### src/rtl/uart_msg_arbiter.sv
// Round-robin arbiter sharing one uart_tx byte transmitter between
// REQ_NUM fixed-length message sources.
module uart_msg_arbiter #(
  parameter int REQ_NUM   = 8,
  parameter int MSG_BYTES = 5,
  parameter int IDX_W     = $clog2(REQ_NUM)
) (
  input  logic                           clk,
  input  logic                           rst_n,
  input  logic [REQ_NUM-1:0]             req,
  input  logic [REQ_NUM*MSG_BYTES*8-1:0] req_data,
  output logic [REQ_NUM-1:0]             grant,
  output logic [IDX_W-1:0]               grant_idx,
  output logic                           done,
  output logic                           send_en,
  output logic [7:0]                     send_data,
  input  logic                           send_busy
);

  localparam int MSG_W = MSG_BYTES * 8;
  localparam int CNT_W = (MSG_BYTES > 1) ? $clog2(MSG_BYTES) : 1;

  typedef enum logic [1:0] {
    IDLE,
    ISSUE,
    WAIT_HI,
    WAIT_LO
  } state_t;

  state_t             state, state_n;
  logic [MSG_W-1:0]   msg_r, msg_n;
  logic [REQ_NUM-1:0] grant_n;
  logic [IDX_W-1:0]   idx_n;
  logic [IDX_W-1:0]   ptr, ptr_n;
  logic [IDX_W-1:0]   pick;
  logic [CNT_W-1:0]   cnt, cnt_n;
  logic               done_n;
  logic [7:0]         cur_byte;

  // Lowest k wins: first requester after ptr, wrapping at REQ_NUM.
  function automatic logic [IDX_W-1:0] rr_pick(
    input logic [REQ_NUM-1:0] r,
    input logic [IDX_W-1:0]   p
  );
    int j;
    rr_pick = '0;
    for (int k = REQ_NUM; k >= 1; k--) begin
      j = (int'(p) + k) % REQ_NUM;
      if (r[j]) rr_pick = IDX_W'(j);
    end
  endfunction

  assign pick     = rr_pick(req, ptr);
  assign cur_byte = msg_r[(MSG_BYTES - 1 - int'(cnt)) * 8 +: 8];

  always_ff @(posedge clk) begin
    if (!rst_n) begin
      state     <= IDLE;
      grant     <= '0;
      grant_idx <= '0;
      done      <= 1'b0;
      cnt       <= '0;
      ptr       <= IDX_W'(REQ_NUM - 1);
      msg_r     <= '0;
    end else begin
      state     <= state_n;
      grant     <= grant_n;
      grant_idx <= idx_n;
      done      <= done_n;
      cnt       <= cnt_n;
      ptr       <= ptr_n;
      msg_r     <= msg_n;
    end
  end

  always_comb begin
    state_n   = state;
    grant_n   = grant;
    idx_n     = grant_idx;
    ptr_n     = ptr;
    cnt_n     = cnt;
    msg_n     = msg_r;
    done_n    = 1'b0;
    send_en   = 1'b0;
    send_data = 8'h00;
    unique case (state)
      IDLE: begin
        if (|req) begin
          msg_n   = req_data[int'(pick) * MSG_W +: MSG_W];
          grant_n = REQ_NUM'(1) << pick;
          idx_n   = pick;
          cnt_n   = '0;
          state_n = ISSUE;
        end
      end
      ISSUE: begin
        if (!send_busy) begin
          send_en   = 1'b1;
          send_data = cur_byte;
          state_n   = WAIT_HI;
        end
      end
      WAIT_HI: begin
        if (send_busy) state_n = WAIT_LO;
      end
      WAIT_LO: begin
        if (!send_busy) begin
          if (cnt == CNT_W'(MSG_BYTES - 1)) begin
            done_n  = 1'b1;
            grant_n = '0;
            ptr_n   = grant_idx;
            state_n = IDLE;
          end else begin
            cnt_n   = cnt + CNT_W'(1);
            state_n = ISSUE;
          end
        end
      end
      default: state_n = IDLE;
    endcase
  end

endmodule

### config.mk
export PLATFORM = ihp-sg13g2
export DESIGN_NAME = uart_msg_arbiter
export DESIGN_NICKNAME = d
export VERILOG_FILES = /design/src/rtl/uart_msg_arbiter.sv
export SDC_FILE = /design/constraint.sdc
export NUM_CORES = 1
export LEC_CHECK = 0
export BUFFER_PORTS_ARGS = -buffer_cell sg13g2_buf_2
export CORE_UTILIZATION = 47
export CTS_CLUSTER_SIZE = 7
export DETAILED_ROUTE_END_ITERATION = 10
export PLACE_DENSITY = 0.8
export SETUP_SLACK_MARGIN = 0.15
export SLEW_MARGIN = 20
export SYNTH_ARGS = -nofsm -noshare
export SYNTH_HDL_FRONTEND = slang
export SYNTH_SLANG_ARGS = --single-unit
### constraint.sdc
create_clock -name clk -period 2 [get_ports clk]
set_clock_uncertainty 0.05 [all_clocks]
set_input_delay 0.2 -clock clk [delete_from_list [all_inputs] [get_ports clk]]
set_output_delay 0.2 -clock clk [all_outputs]
set_load 0.1 [all_outputs]
Word level (Yosys, flattened, before mapping)
Index checks and enable logic that the tools add are counted.
Operators by class
  $add $sub $neg: 10
  $mul: 1
  divide/modulo/power cells: 0
  order comparisons: 8
  eq/ne operators: 10
  shift-type cells: 3
  mux-type cells: 51
  bitwise operators: 11
  reductions and logical operators: 17
Operator list (count)
  $shiftx A320 B10 Y40: 1
  $lt A4 B5 Y1 const B: 8
  $mux W8: 5
  $shiftx A40 B7 Y8: 1
  $mux W3: 11
  $reduce_or A3 Y1: 9
  $bmux W1 S3: 8
  $mux W1: 20
  $pmux W8 S2: 1
  $add A3 B3 Y3 const B: 4
  $ne A2 B2 Y1 const B: 6
  $reduce_and A4 Y1: 3
  $add A3 B1 Y3 const B: 3
  $and A1 B1 Y1 const A: 8
  $mux W2: 4
  $pmux W2 S4: 1
  $reduce_or A8 Y1: 1
  $shl A1 B3 Y8 const A: 1
  $add A3 B2 Y3 const B: 2
  $mul A3 B3 Y6 const B: 1
  $pmux W3 S2: 1
  $eq A2 B2 Y1 const B: 2
  $sub A3 B3 Y4 const A: 1
  $eq A3 B3 Y1 const B: 1
  other kinds (6): 8
Word-level totals
  register bits: 60
  bits in latches: 0
  bits in writable memories: 0
  ROM bits: 0
  output and inout port bits: 21
  word-level logic and storage cells: 118
  memories kept: 0

Depth between registers and ports, before layout
Gate-level depths: netlist of the first run.
  depth in word-level cells: 17
  mapped depth: 15

Worst setup path before layout of the first run
Ideal clock, no wire load.
  path kind: reg-to-output
  start point: reg state[1]
  end point: out send_data[4]
  arrival time: 1.828 ns
  slack: -0.078 ns
  stages on the path, launching flop included: 7
  path buffers: 1
  cells stage by stage: dfrbpq_1 inv_1 nand3_1 buf_1 inv_1 o21ai_1 nor3_1
Between the ends
  longest elaborated chain between the ends: 2
RTL lines
  from (decl): line 30  | state_t state, state_n;
  from (signal assigned): line 66  | state <= state_n;
  $eq A2 B1 Y1: line 86  | unique case (state)
  $mux W8: line 86
  to (decl): line 16  | output logic [7:0] send_data,
Every way passes these cells.

Worst setup path in the final report of the first run
  start point: reg ptr[1]
  end point: reg msg_r[34]
Between the ends
  longest elaborated chain between the ends: 14
  elaborated cells on any way between the ends: 42
  those cells by class: add/sub: 8; mul: 1; shift: 1; mux: 32
RTL lines
  from (decl): line 34  | logic [IDX_W-1:0] ptr, ptr_n;
  from (signal assigned): line 63  | ptr <= IDX_W'(REQ_NUM - 1);
  from (signal assigned): line 71  | ptr <= ptr_n;
  $add A3 B1 Y3: line 48  | j = (int'(p) + k) % REQ_NUM;
  $bmux W1 S3: line 49  | if (r[j]) rr_pick = IDX_W'(j);
  $mux W1 (implied by the code) (2 in series): line 49
  $mux W3 (7 in series): line 49
  $mux W3 (*): line 49
  $mul A3 B3 Y6 (*): line 89  | msg_n = req_data[int'(pick) * MSG_W +: MSG_W];
  $shiftx A320 B10 Y40 (*): line 89
  to (signal assigned): line 72  | msg_r <= msg_n;
  to (decl): line 31  | logic [MSG_W-1:0] msg_r, msg_n;
Mark *: on every way between the ends. The rest lies on a longest branch, timed or not. The select of a mux whose other input is x is not followed.
A chain may end at the register's enable or synchronous reset.

==> results.toml, run 1 <==
[final_layout]
post_layout_nonfiller_instances = 1516
post_layout_utilization_of_the_core_pct = 76.15
final_cell_mix = "390 x sg13g2_buf_2, 151 x sg13g2_buf_1, 92 x sg13g2_o21ai_1"
area_delta_synth_final_pct = 57.54
design.final.nets = 1845
mostFrequentLayoutCell = "sg13g2_buf_2"
final_design_instance_area_without_fill_sq_um = 20620
register_area_sq_um = 2945
post_route_cells_drive_above_1_share_pct = 38.39
n_antenna_cell = 0
multi_input_comb_area_sq_um = 9094
final.fill_count = 1091

[outcome]
status = "finished, violations left"
failing_checks = "max-fanout violations, negative setup slack"

[timing]
final_worst_setup_slack_ns = -0.1084
rsz0062_at_grt = "true"
slew-limit-headroom_pct = 83.49
fin_crit_sh_pct = 105.4
worstMarginPinSlew_ns = 0.4140
finalHoldViolations = 0
crit_path_time_final_ns = 2.108
fanout_violations = 1
timing_max_transition_violations_final = 0
setup_viol_count_final = 46
max_clock_freq_mhz = 474.3

[global_routing]
grt.total_usage_pct = 14.99
grt_overflow_total = 0
grt_antenna_before_repair = 0
grt_first_pass_wirelength_microns = 69800
grt_max_degree = 17
number_of_global_route_vias_before_repair = 9532

[place]
pre_cts_slack_ns = -0.4052
hpwl_microns = 39780
globalplace.congestion = 0.6440
dp_cells = 1451
place_area_sq_um = 18120
port-buffer-count = 351

[floorplan]
top_level_ports = 352
die_height_microns = 201.9
floorplan.core_area_sq_um = 27070
die-width_microns = 201.9
placementRows = 43
design.die.area_sq_um = 40750
floorplan.tapcells = 0
effective_utilization_at_floorplan_pct = 48.33

[drt]
drt_pass1_iterations = 5
route.final.wire_length_microns = 49500
drt_first_iter_violations = 865
vias = 10010
postRouteAntennaNets = 0
wire_per_inst_microns = 32.65
vias_per_cell = 6.601
drc_errors = 0

[power]
static-leakage-power_nw = 612.0
vdd_drop_max_mv = 7.815
total_power_w = 0.005098
pwrdens_nw_per_um2 = 247.3

[cts]
tritoncts_clock_tree = "done"
cts_inserted_buffers = 17
clk_latency_ns = 0.29
ctsHoldBuffers = 0
clock_sink_count = 60
cts-root-to-sink-buffers = 2
clock-root-buffer = "sg13g2_buf_8"
cts.htree.levels = 4
clk_pin_slew_ns = 0.03

[critical_path]
r2r_end = "msg_r[34]"
capture_point_of_the_critical_path = "msg_r[34]"
critical_path.startpoint_type = "flip-flop"
crit_path_end_kind = "flip-flop"
r2r-start = "ptr[1]"
worstPathArrival_ns = 2.23
crit_path_start = "ptr[1]"
worst-endpoint-required_ns = 2.12
cp_max_fo = 7
worst-r2r-cell-count = 13
worst-setup-path-type = "reg2reg"
r2r_slack_ns = -0.11

[synth]
synth_cell_types = 34
synth_area_sq_um = 13090
synth_cells = 910
postSynthAreaPerCell_sq_um = 14.38
yosysWarnings = 1
synth_seq_cells = 60
seq_area_frac_synth_pct = 22.46
synth_flop_cell = "sg13g2_dfrbpq_1"

[flow_run]
drv_cap = 0

[hold_path]
timing.hold.worst.class = "in2reg"
## through the flow
step                      hold WS [ns]  TNS (ns)
after global placement          0.2506    -3.185
after global routing            0.1138    -8.277
final                           0.1214    -3.033
after floorplan                 0.2398   -0.3101
after detailed placement        0.2562    -8.716
after CTS                       0.1005    -2.757
## cell families after synthesis
group	after synthesis	share of synthesized area, %
simple gates	310	21.77
compound gates	256	21.14
buf+inv	171	11.93
mux	110	22.42
flops	60	22.46
xor+xnor	2	0.2219
other cells	1	0.05547
## critical path: stages (launching register included)
cell,delay (ns)
sg13g2_dfrbpq_2,0.20
sg13g2_buf_8,0.09
sg13g2_mux4_1,0.28
sg13g2_buf_1,0.11
sg13g2_or4_1,0.21
sg13g2_o21ai_1,0.05
sg13g2_nor2b_2,0.13
sg13g2_a221oi_1,0.10
sg13g2_and2_2,0.16
sg13g2_buf_8,0.11
sg13g2_buf_4,0.10
sg13g2_nor4_1,0.17
sg13g2_nor3_1,0.09
sg13g2_a21o_1,0.13
## report_power, final
group / switching (W) / internal (W) / total (W)
clock: 0.000466 / 0.00120 / 0.00167
sequential: 0.0000771 / 0.00179 / 0.00186
combinational: 0.000733 / 0.000835 / 0.00157
## synth_stat cells (all sizes together), types with 14 or more instances
cell type	n	area [sq um]
a221oi	59	856.4
nand2b	24	217.7
a21oi	56	513.5
o21ai	92	834.6
a22oi	33	358.0
nor2b	23	208.7
buf	107	1210
and2	28	254.0
nor2	70	515.3
mux2	63	1143
nor3	36	333.8
a21o	16	203.2
dfrbpq	60	2939
inv	64	350.2
nor4	51	555.2
and3	14	177.8
mux4	47	1791
nand2	28	203.2
## worst min-delay path by stage
stage / from / end / slack [ns] / depth (start not counted)
global placement: grant_idx[0] / grant_idx[0] / 0.25 / 2
floorplan: msg_r[31] / msg_r[31] / 0.24 / 2
detailed placement: grant[4] / grant[4] / 0.26 / 2
global route: send_busy / state[1] / 0.11 / 3
CTS: send_busy / state[1] / 0.10 / 3
finish: send_busy / state[1] / 0.12 / 3
## per-layer routing
metal | vias up | wire length, microns | global-route usage [%]
Metal4 | 14 | 4635 | 0.4653
Metal3 | 683 | 20160 | 22.26
Metal2 | 4671 | 24610 | 39.21
Metal1 | 4639 | - | -
Metal5 | - | 87 | 0
## what timing repair did
item / in CTS / in global routing
setup endpoints to repair: 49 / 50
gates cloned: 0 / 0
pin swaps: 29 / 55
setup buffers: 20 / 24
resized for setup: 80 / 91
## state kept, by name, summed over array words and instances (netlist names)
| signal | flops |
|---|---|
| msg_r | 40 |
| grant_idx | 3 |
| ptr | 3 |
| state | 2 |
| grant | 8 |
| done | 1 |
| cnt | 3 |
## area by class of cell
type / count / share of cell area (%)
flip-flops and latches: 60 / 14.28
clock inverters: 4 / 0.1056
inverters: 64 / 1.751
tie cells: 60 / 2.112
clock buffers: 17 / 3.635
multi-input cells: 678 / 44.11
repair buffers: 633 / 34.00
(Power assumes the default switching activity.)
==> run 2: changes to the inputs <==
--- a/config.mk
+++ b/config.mk
@@ -6,10 +6,10 @@
 export NUM_CORES = 1
 export LEC_CHECK = 0
 export BUFFER_PORTS_ARGS = -buffer_cell sg13g2_buf_2
-export CORE_UTILIZATION = 47
+export CORE_UTILIZATION = 45
 export CTS_CLUSTER_SIZE = 7
 export DETAILED_ROUTE_END_ITERATION = 10
-export PLACE_DENSITY = 0.8
+export PLACE_DENSITY = 0.77
 export SETUP_SLACK_MARGIN = 0.15
 export SLEW_MARGIN = 20
 export SYNTH_ARGS = -nofsm -noshare
==> run 2 against run 1 <==
The run still ends with max-fanout violations, negative setup slack unresolved; cell count grew 1.1%; sequential power about the same; clock power about the same; flip-flop and latch count is the same; power increased by 0.26%; first-iteration DRC count fell by 21%; register-to-register slack got worse by 0.05 ns; non-clock buffer count is 16 higher; die area up 3.7%; largest power group unchanged.
==> results.toml, run 2 (synthesized netlist as in run 1, its figures left out) <==
[outcome]
status = "finished, violations left"
failing_checks = "max-fanout violations, negative setup slack"

[global_routing]
grt_first_pass_wirelength_microns = 70910
grt_overflow_total = 0
grt.total_usage_pct = 14.81
number_of_global_route_vias_before_repair = 9736
grt_max_degree = 17
grt_antenna_before_repair = 0

[timing]
final_worst_setup_slack_ns = -0.1612
slew-limit-headroom_pct = 84.30
fin_crit_sh_pct = 108.1
setup_viol_count_final = 48
timing_max_transition_violations_final = 0
fanout_violations = 1
worstMarginPinSlew_ns = 0.3935
whs_ns = 0.1052
rsz0062_at_grt = "true"
fin_tns_setup_ns = -5.518
max_clock_freq_mhz = 462.7
crit_path_time_final_ns = 2.161
finalHoldViolations = 0

[critical_path]
r2r_end = "msg_r[19]"
cp_slowest_stage_delay_ns = 0.23
r2r_slack_ns = -0.16
crit_path_end_kind = "flip-flop"
cell_type_with_the_highest_occurrence_count_on_the_critical_path = "sg13g2_buf_8"
worstPathArrival_ns = 2.28
timing.critical_path.cells = "buf_8, buf_16, mux4_1, buf_2, mux2_1, nand2b_1, a21o_1, buf_2, and3_1, nor2_2, buf_8, buf_8, buf_8, buf_8, mux4_1, nor2_2, nor3_1"
critical_path.startpoint_type = "flip-flop"
critPathBufInv = 8
slowest_stage = "sg13g2_mux4_1"
worst-r2r-cell-count = 17
worst-endpoint-required_ns = 2.11
r2r-start = "ptr[1]"
cp_max_fo = 7
worst_path_dominant_cell_family = "buffers and inverters"
worst-setup-path-type = "reg2reg"

[power]
vdd_drop_max_mv = 8.595
pwrdens_nw_per_um2 = 246.9
static-leakage-power_nw = 670.7

[drt]
drt_first_iter_violations = 686
vias_per_cell = 6.426
drc_errors = 0
route.final.wire_length_microns = 49610
drt_pass1_iterations = 5
wire_per_inst_microns = 32.38
postRouteAntennaNets = 0
vias = 9844

[cts]
cts_inserted_buffers = 17
clk_pin_slew_ns = 0.03
tritoncts_clock_tree = "done"
clock-root-buffer = "sg13g2_buf_8"
cts.htree.levels = 4
cts-root-to-sink-buffers = 2
clock_sink_count = 60
clk_latency_ns = 0.29

[flow_run]
drv_cap = 0

[floorplan]
floorplan.core_area_sq_um = 28260
die-width_microns = 205.5
placementRows = 44
die_height_microns = 205.5
floorplan.tapcells = 0
design.die.area_sq_um = 42240
top_level_ports = 352
effective_utilization_at_floorplan_pct = 46.30

[hold_path]
worstHoldStart = "rst_n"
hold_path_end = "msg_r[29]"
timing.hold.worst.class = "in2reg"
hold_depth = 3

[place]
port-buffer-count = 351
globalplace.congestion = 0.6133
hpwl_microns = 39340

[final_layout]
largest_reg_flops = 40
top_regs = "msg_r x40, grant x8"
post_route_cells_drive_above_1_share_pct = 38.97
design.final.nets = 1861
final.fill_count = 1233
post_layout_utilization_of_the_core_pct = 73.23
final_cell_mix = "403 x sg13g2_buf_2, 157 x sg13g2_buf_1, 92 x sg13g2_o21ai_1"
top_register = "msg_r"
area_delta_synth_final_pct = 58.17
mostFrequentLayoutCell = "sg13g2_buf_2"
n_antenna_cell = 0
## run 2: cell types whose count changed in the layout (fill, tap and decap cells not counted), moves of 6 or more
cell,previous run,this run
sg13g2_buf_2,390,403
sg13g2_nor2_1,56,46
sg13g2_nor2_2,14,24
sg13g2_buf_8,51,62
sg13g2_buf_1,151,157
sg13g2_buf_4,23,14
## run 2: area by class of cell
| class | count | area [sq um] | share of cell area, % |
|---|---|---|---|
| clock inverters | 4 | 21.77 | 0.1052 |
| tie cells | 60 | 435.5 | 2.104 |
| flip-flops and latches | 60 | 2943 | 14.22 |
| repair buffers | 649 | 7073 | 34.17 |
| clock buffers | 17 | 749.3 | 3.621 |
| multi-input cells | 678 | 9121 | 44.07 |
| inverters | 64 | 353.8 | 1.709 |
## run 2: how the worst max path moves through the flow
stage	depth (start not counted)	endpoint	slack [ns]	from
2_1_floorplan	14	msg_r[10]	-0.04	ptr[1]
3_3_place_gp	14	msg_r[2]	-0.09	ptr[2]
3_5_place_dp	16	msg_r[2]	-0.41	req[4]
4_1_cts	15	msg_r[36]	-0.13	ptr[1]
5_1_grt	14	msg_r[6]	-0.30	ptr[1]
6_report	17	msg_r[19]	-0.16	ptr[1]
## run 2: metrics by stage
stage / setup slack [ns] / std cells / instance area (sq um) / power, W
finish: -0.1612 / 1532 / 20700 / 0.005111
global route: -0.2992 / 1532 / 20700 / 0.005279
CTS: -0.1345 / 1515 / 20030 / 0.004985
detailed placement: -0.4111 / 1456 / 18180 / 0.003178
global placement: -0.08808 / 1454 / 18160 / 0.003150
floorplan: -0.03630 / 969 / 13730 / 0.002657
## run 2: power by group
part           total [W]  switching, W  internal [W]
clock network    0.00167      0.000468       0.00120
logic            0.00158      0.000742      0.000838
registers        0.00186     0.0000766       0.00179
total            0.00511       0.00129       0.00382
## run 2: tightest hold or removal path: cells and delay by family
kind / cells / cell delay [ns]
and+or+nand+nor: 1 / 0.04
buffers and inverters: 1 / 0.11
AOI/OAI and AO/OA: 1 / 0.05
## run 2: what timing repair did
item,in CTS,in global routing
setup endpoints to repair,49,50
setup buffers,39,17
gates resized for setup,100,63
hold buffers,0,0
pin swaps,56,47
## run 2: routing by layer
layer | track usage [%] | wire, microns
Metal5 | 0 | 45
Metal4 | 0.7803 | 4116
Metal3 | 22.25 | 20210
Metal2 | 37.97 | 25240
==> run 3: changes to the inputs <==
==> constraint.sdc (replaced) <==
create_clock -name clk -period 2 [get_ports clk]
set_clock_uncertainty 0.05 [all_clocks]
set_input_delay 0.2 -clock clk [delete_from_list [all_inputs] [get_ports clk]]
set_output_delay 0.2 -clock clk [all_outputs]
set_load 0.01 [all_outputs]
==> run 3 against run 2 <==
Worst setup slack improved by 0.022 ns; die area did not move; global-route usage is 0.065 points lower; hold slack gained 0.013 ns; critical endpoint is now msg_r[30]; via count is 1.1% lower; largest cell class unchanged; the flow still finishes with violations (max-fanout violations, negative setup slack); critical path depth down 3.
==> results.toml, run 3 (synthesized netlist as in run 1, its figures left out) <==
[outcome]
status = "finished, violations left"
failing_checks = "max-fanout violations, negative setup slack"

[power]
total_power_w = 0.005009
switching_share_pct = 24.28
pwrdens_nw_per_um2 = 244.5
p_int_w = 0.003792
power.combinational.fraction_pct = 29.2
static-leakage-power_nw = 673.1
power.share.clock_pct = 33.5
vdd_drop_max_mv = 4.500
seq_power_share_pct = 37.3
total_switching_power_w = 0.001216

[critical_path]
critical_path.startpoint_type = "flip-flop"
capture_point_of_the_critical_path = "msg_r[30]"
r2r_end = "msg_r[30]"
worstPathArrival_ns = 2.26
worst-setup-path-type = "reg2reg"
crit_path_end_kind = "flip-flop"
r2r_slack_ns = -0.14
r2r-start = "ptr[2]"
worst-r2r-cell-count = 14
crit_path_start = "ptr[2]"
cp_max_fo = 6
worst-endpoint-required_ns = 2.12

[final_layout]
post_route_cells_drive_above_1_share_pct = 38.95
largest_reg_flops = 40
top_register = "msg_r"
final_cell_mix = "409 x sg13g2_buf_2, 151 x sg13g2_buf_1, 92 x sg13g2_o21ai_1"
area_delta_synth_final_pct = 56.54
design.final.nets = 1854
mostFrequentLayoutCell = "sg13g2_buf_2"
top_regs = "msg_r x40, grant x8"
final_design_instance_area_without_fill_sq_um = 20480
post_layout_nonfiller_instances = 1525
final.fill_count = 1283
n_antenna_cell = 0

[global_routing]
grt_overflow_total = 0
number_of_global_route_vias_before_repair = 9647
grt_first_pass_wirelength_microns = 70240
grt_max_degree = 17
grt.total_usage_pct = 14.74
grt_antenna_before_repair = 0

[place]
dp_cells = 1462
hpwl_microns = 39320
place_area_sq_um = 18240
port-buffer-count = 351
globalplace.congestion = 0.6241

[timing]
crit_path_time_final_ns = 2.139
final_worst_setup_slack_ns = -0.1387
worstMarginPinSlew_ns = 0.3965
fanout_violations = 1
rsz0062_at_grt = "true"
finalHoldViolations = 0
fin_tns_setup_ns = -4.623
max_clock_freq_mhz = 467.6
timing_max_transition_violations_final = 0
fin_crit_sh_pct = 106.9
slew-limit-headroom_pct = 84.19
setup_viol_count_final = 48

[drt]
route.final.wire_length_microns = 49280
wire_per_inst_microns = 32.31
vias = 9734
postRouteAntennaNets = 0
drc_errors = 0
vias_per_cell = 6.383
drt_first_iter_violations = 913
drt_pass1_iterations = 5

[cts]
cts.htree.levels = 4
clk_latency_ns = 0.29
clock_sink_count = 60
tritoncts_clock_tree = "done"
ctsHoldBuffers = 0
clk_pin_slew_ns = 0.03
cts_inserted_buffers = 17
cts-root-to-sink-buffers = 2
clock-root-buffer = "sg13g2_buf_8"

[floorplan]
floorplan.tapcells = 0
top_level_ports = 352
die_height_microns = 205.5
floorplan.core_area_sq_um = 28260
placementRows = 44
die-width_microns = 205.5
effective_utilization_at_floorplan_pct = 46.30
design.die.area_sq_um = 42240

[hold_path]
timing.hold.worst.class = "in2reg"
worstHoldStart = "rst_n"
hold_depth = 3

[flow_run]
drv_cap = 0
==> run 3: repair_timing <==
| item | in CTS | in global routing |
|---|---|---|
| setup endpoints to repair | 50 | 50 |
| resized for setup | 104 | 64 |
| pin swaps | 43 | 31 |
| setup buffers | 29 | 13 |
| hold endpoints to repair | 0 | 0 |
==> run 3: final cells by class <==
cell class	instances	area (sq um)	share of cell area [%]
flip-flops and latches	60	2945	14.38
clock buffers	17	749.3	3.658
multi-input cells	678	9074	44.30
clock inverters	4	21.77	0.1063
tie cells	60	435.5	2.126
repair buffers	642	6907	33.72
inverters	64	352.0	1.718
==> run 3: power groups by stage <==
stage	clock [W]	sequential, W	combinational (W)
final	0.00168	0.00187	0.00146
after global routing	0.00173	0.00188	0.00156
after CTS	0.00169	0.00187	0.00136
after detailed placement	0	0.00188	0.00125
after global placement	0	0.00187	0.00123
after floorplan	0	0.00184	0.000749
==> run 3: worst min path at each step <==
stage	to	slack [ns]
after floorplan	msg_r[31]	0.24
after global placement	grant[4]	0.26
after detailed placement	grant[5]	0.26
after CTS	msg_r[28]	0.06
after global routing	msg_r[28]	0.11
final	msg_r[28]	0.12
==> run 3: stage by stage <==
| stage | worst slack (ns) | hold slack, ns | util (%) |
|---|---|---|---|
| floorplan | -0.03630 | 0.2398 | - |
| global placement | -0.1322 | 0.2574 | 64.55 |
| CTS | -0.07451 | 0.06466 | 70.67 |
| global route | -0.2720 | 0.1099 | 72.48 |
| finish | -0.1387 | 0.1178 | 72.48 |
| detailed placement | -0.1982 | 0.2589 | 64.55 |
==> run 3: layer usage <==
metal / vias up / wire length, microns / part of all wire (%) / GRT usage, %
Metal4: 2 / 3933 / 8.0 / 0.7593
Metal2: 4558 / 25130 / 51 / 38.05
Metal1: 4665 / - / - / -
Metal3: 509 / 20210 / 41 / 21.98
Metal5: - / 11 / 0.022 / 0
==> run 3: worst max-delay path, cell delays in order, from the launching register on <==
cell,delay (ns)
sg13g2_dfrbpq_2,0.23
sg13g2_buf_1,0.09
sg13g2_mux2_2,0.20
sg13g2_mux4_1,0.23
sg13g2_or3_1,0.15
sg13g2_buf_1,0.07
sg13g2_nor2b_1,0.06
sg13g2_a221oi_1,0.09
sg13g2_buf_2,0.12
sg13g2_and2_2,0.11
sg13g2_buf_8,0.10
sg13g2_buf_8,0.09
sg13g2_nor4_1,0.18
sg13g2_nor3_1,0.11
sg13g2_a21o_1,0.13
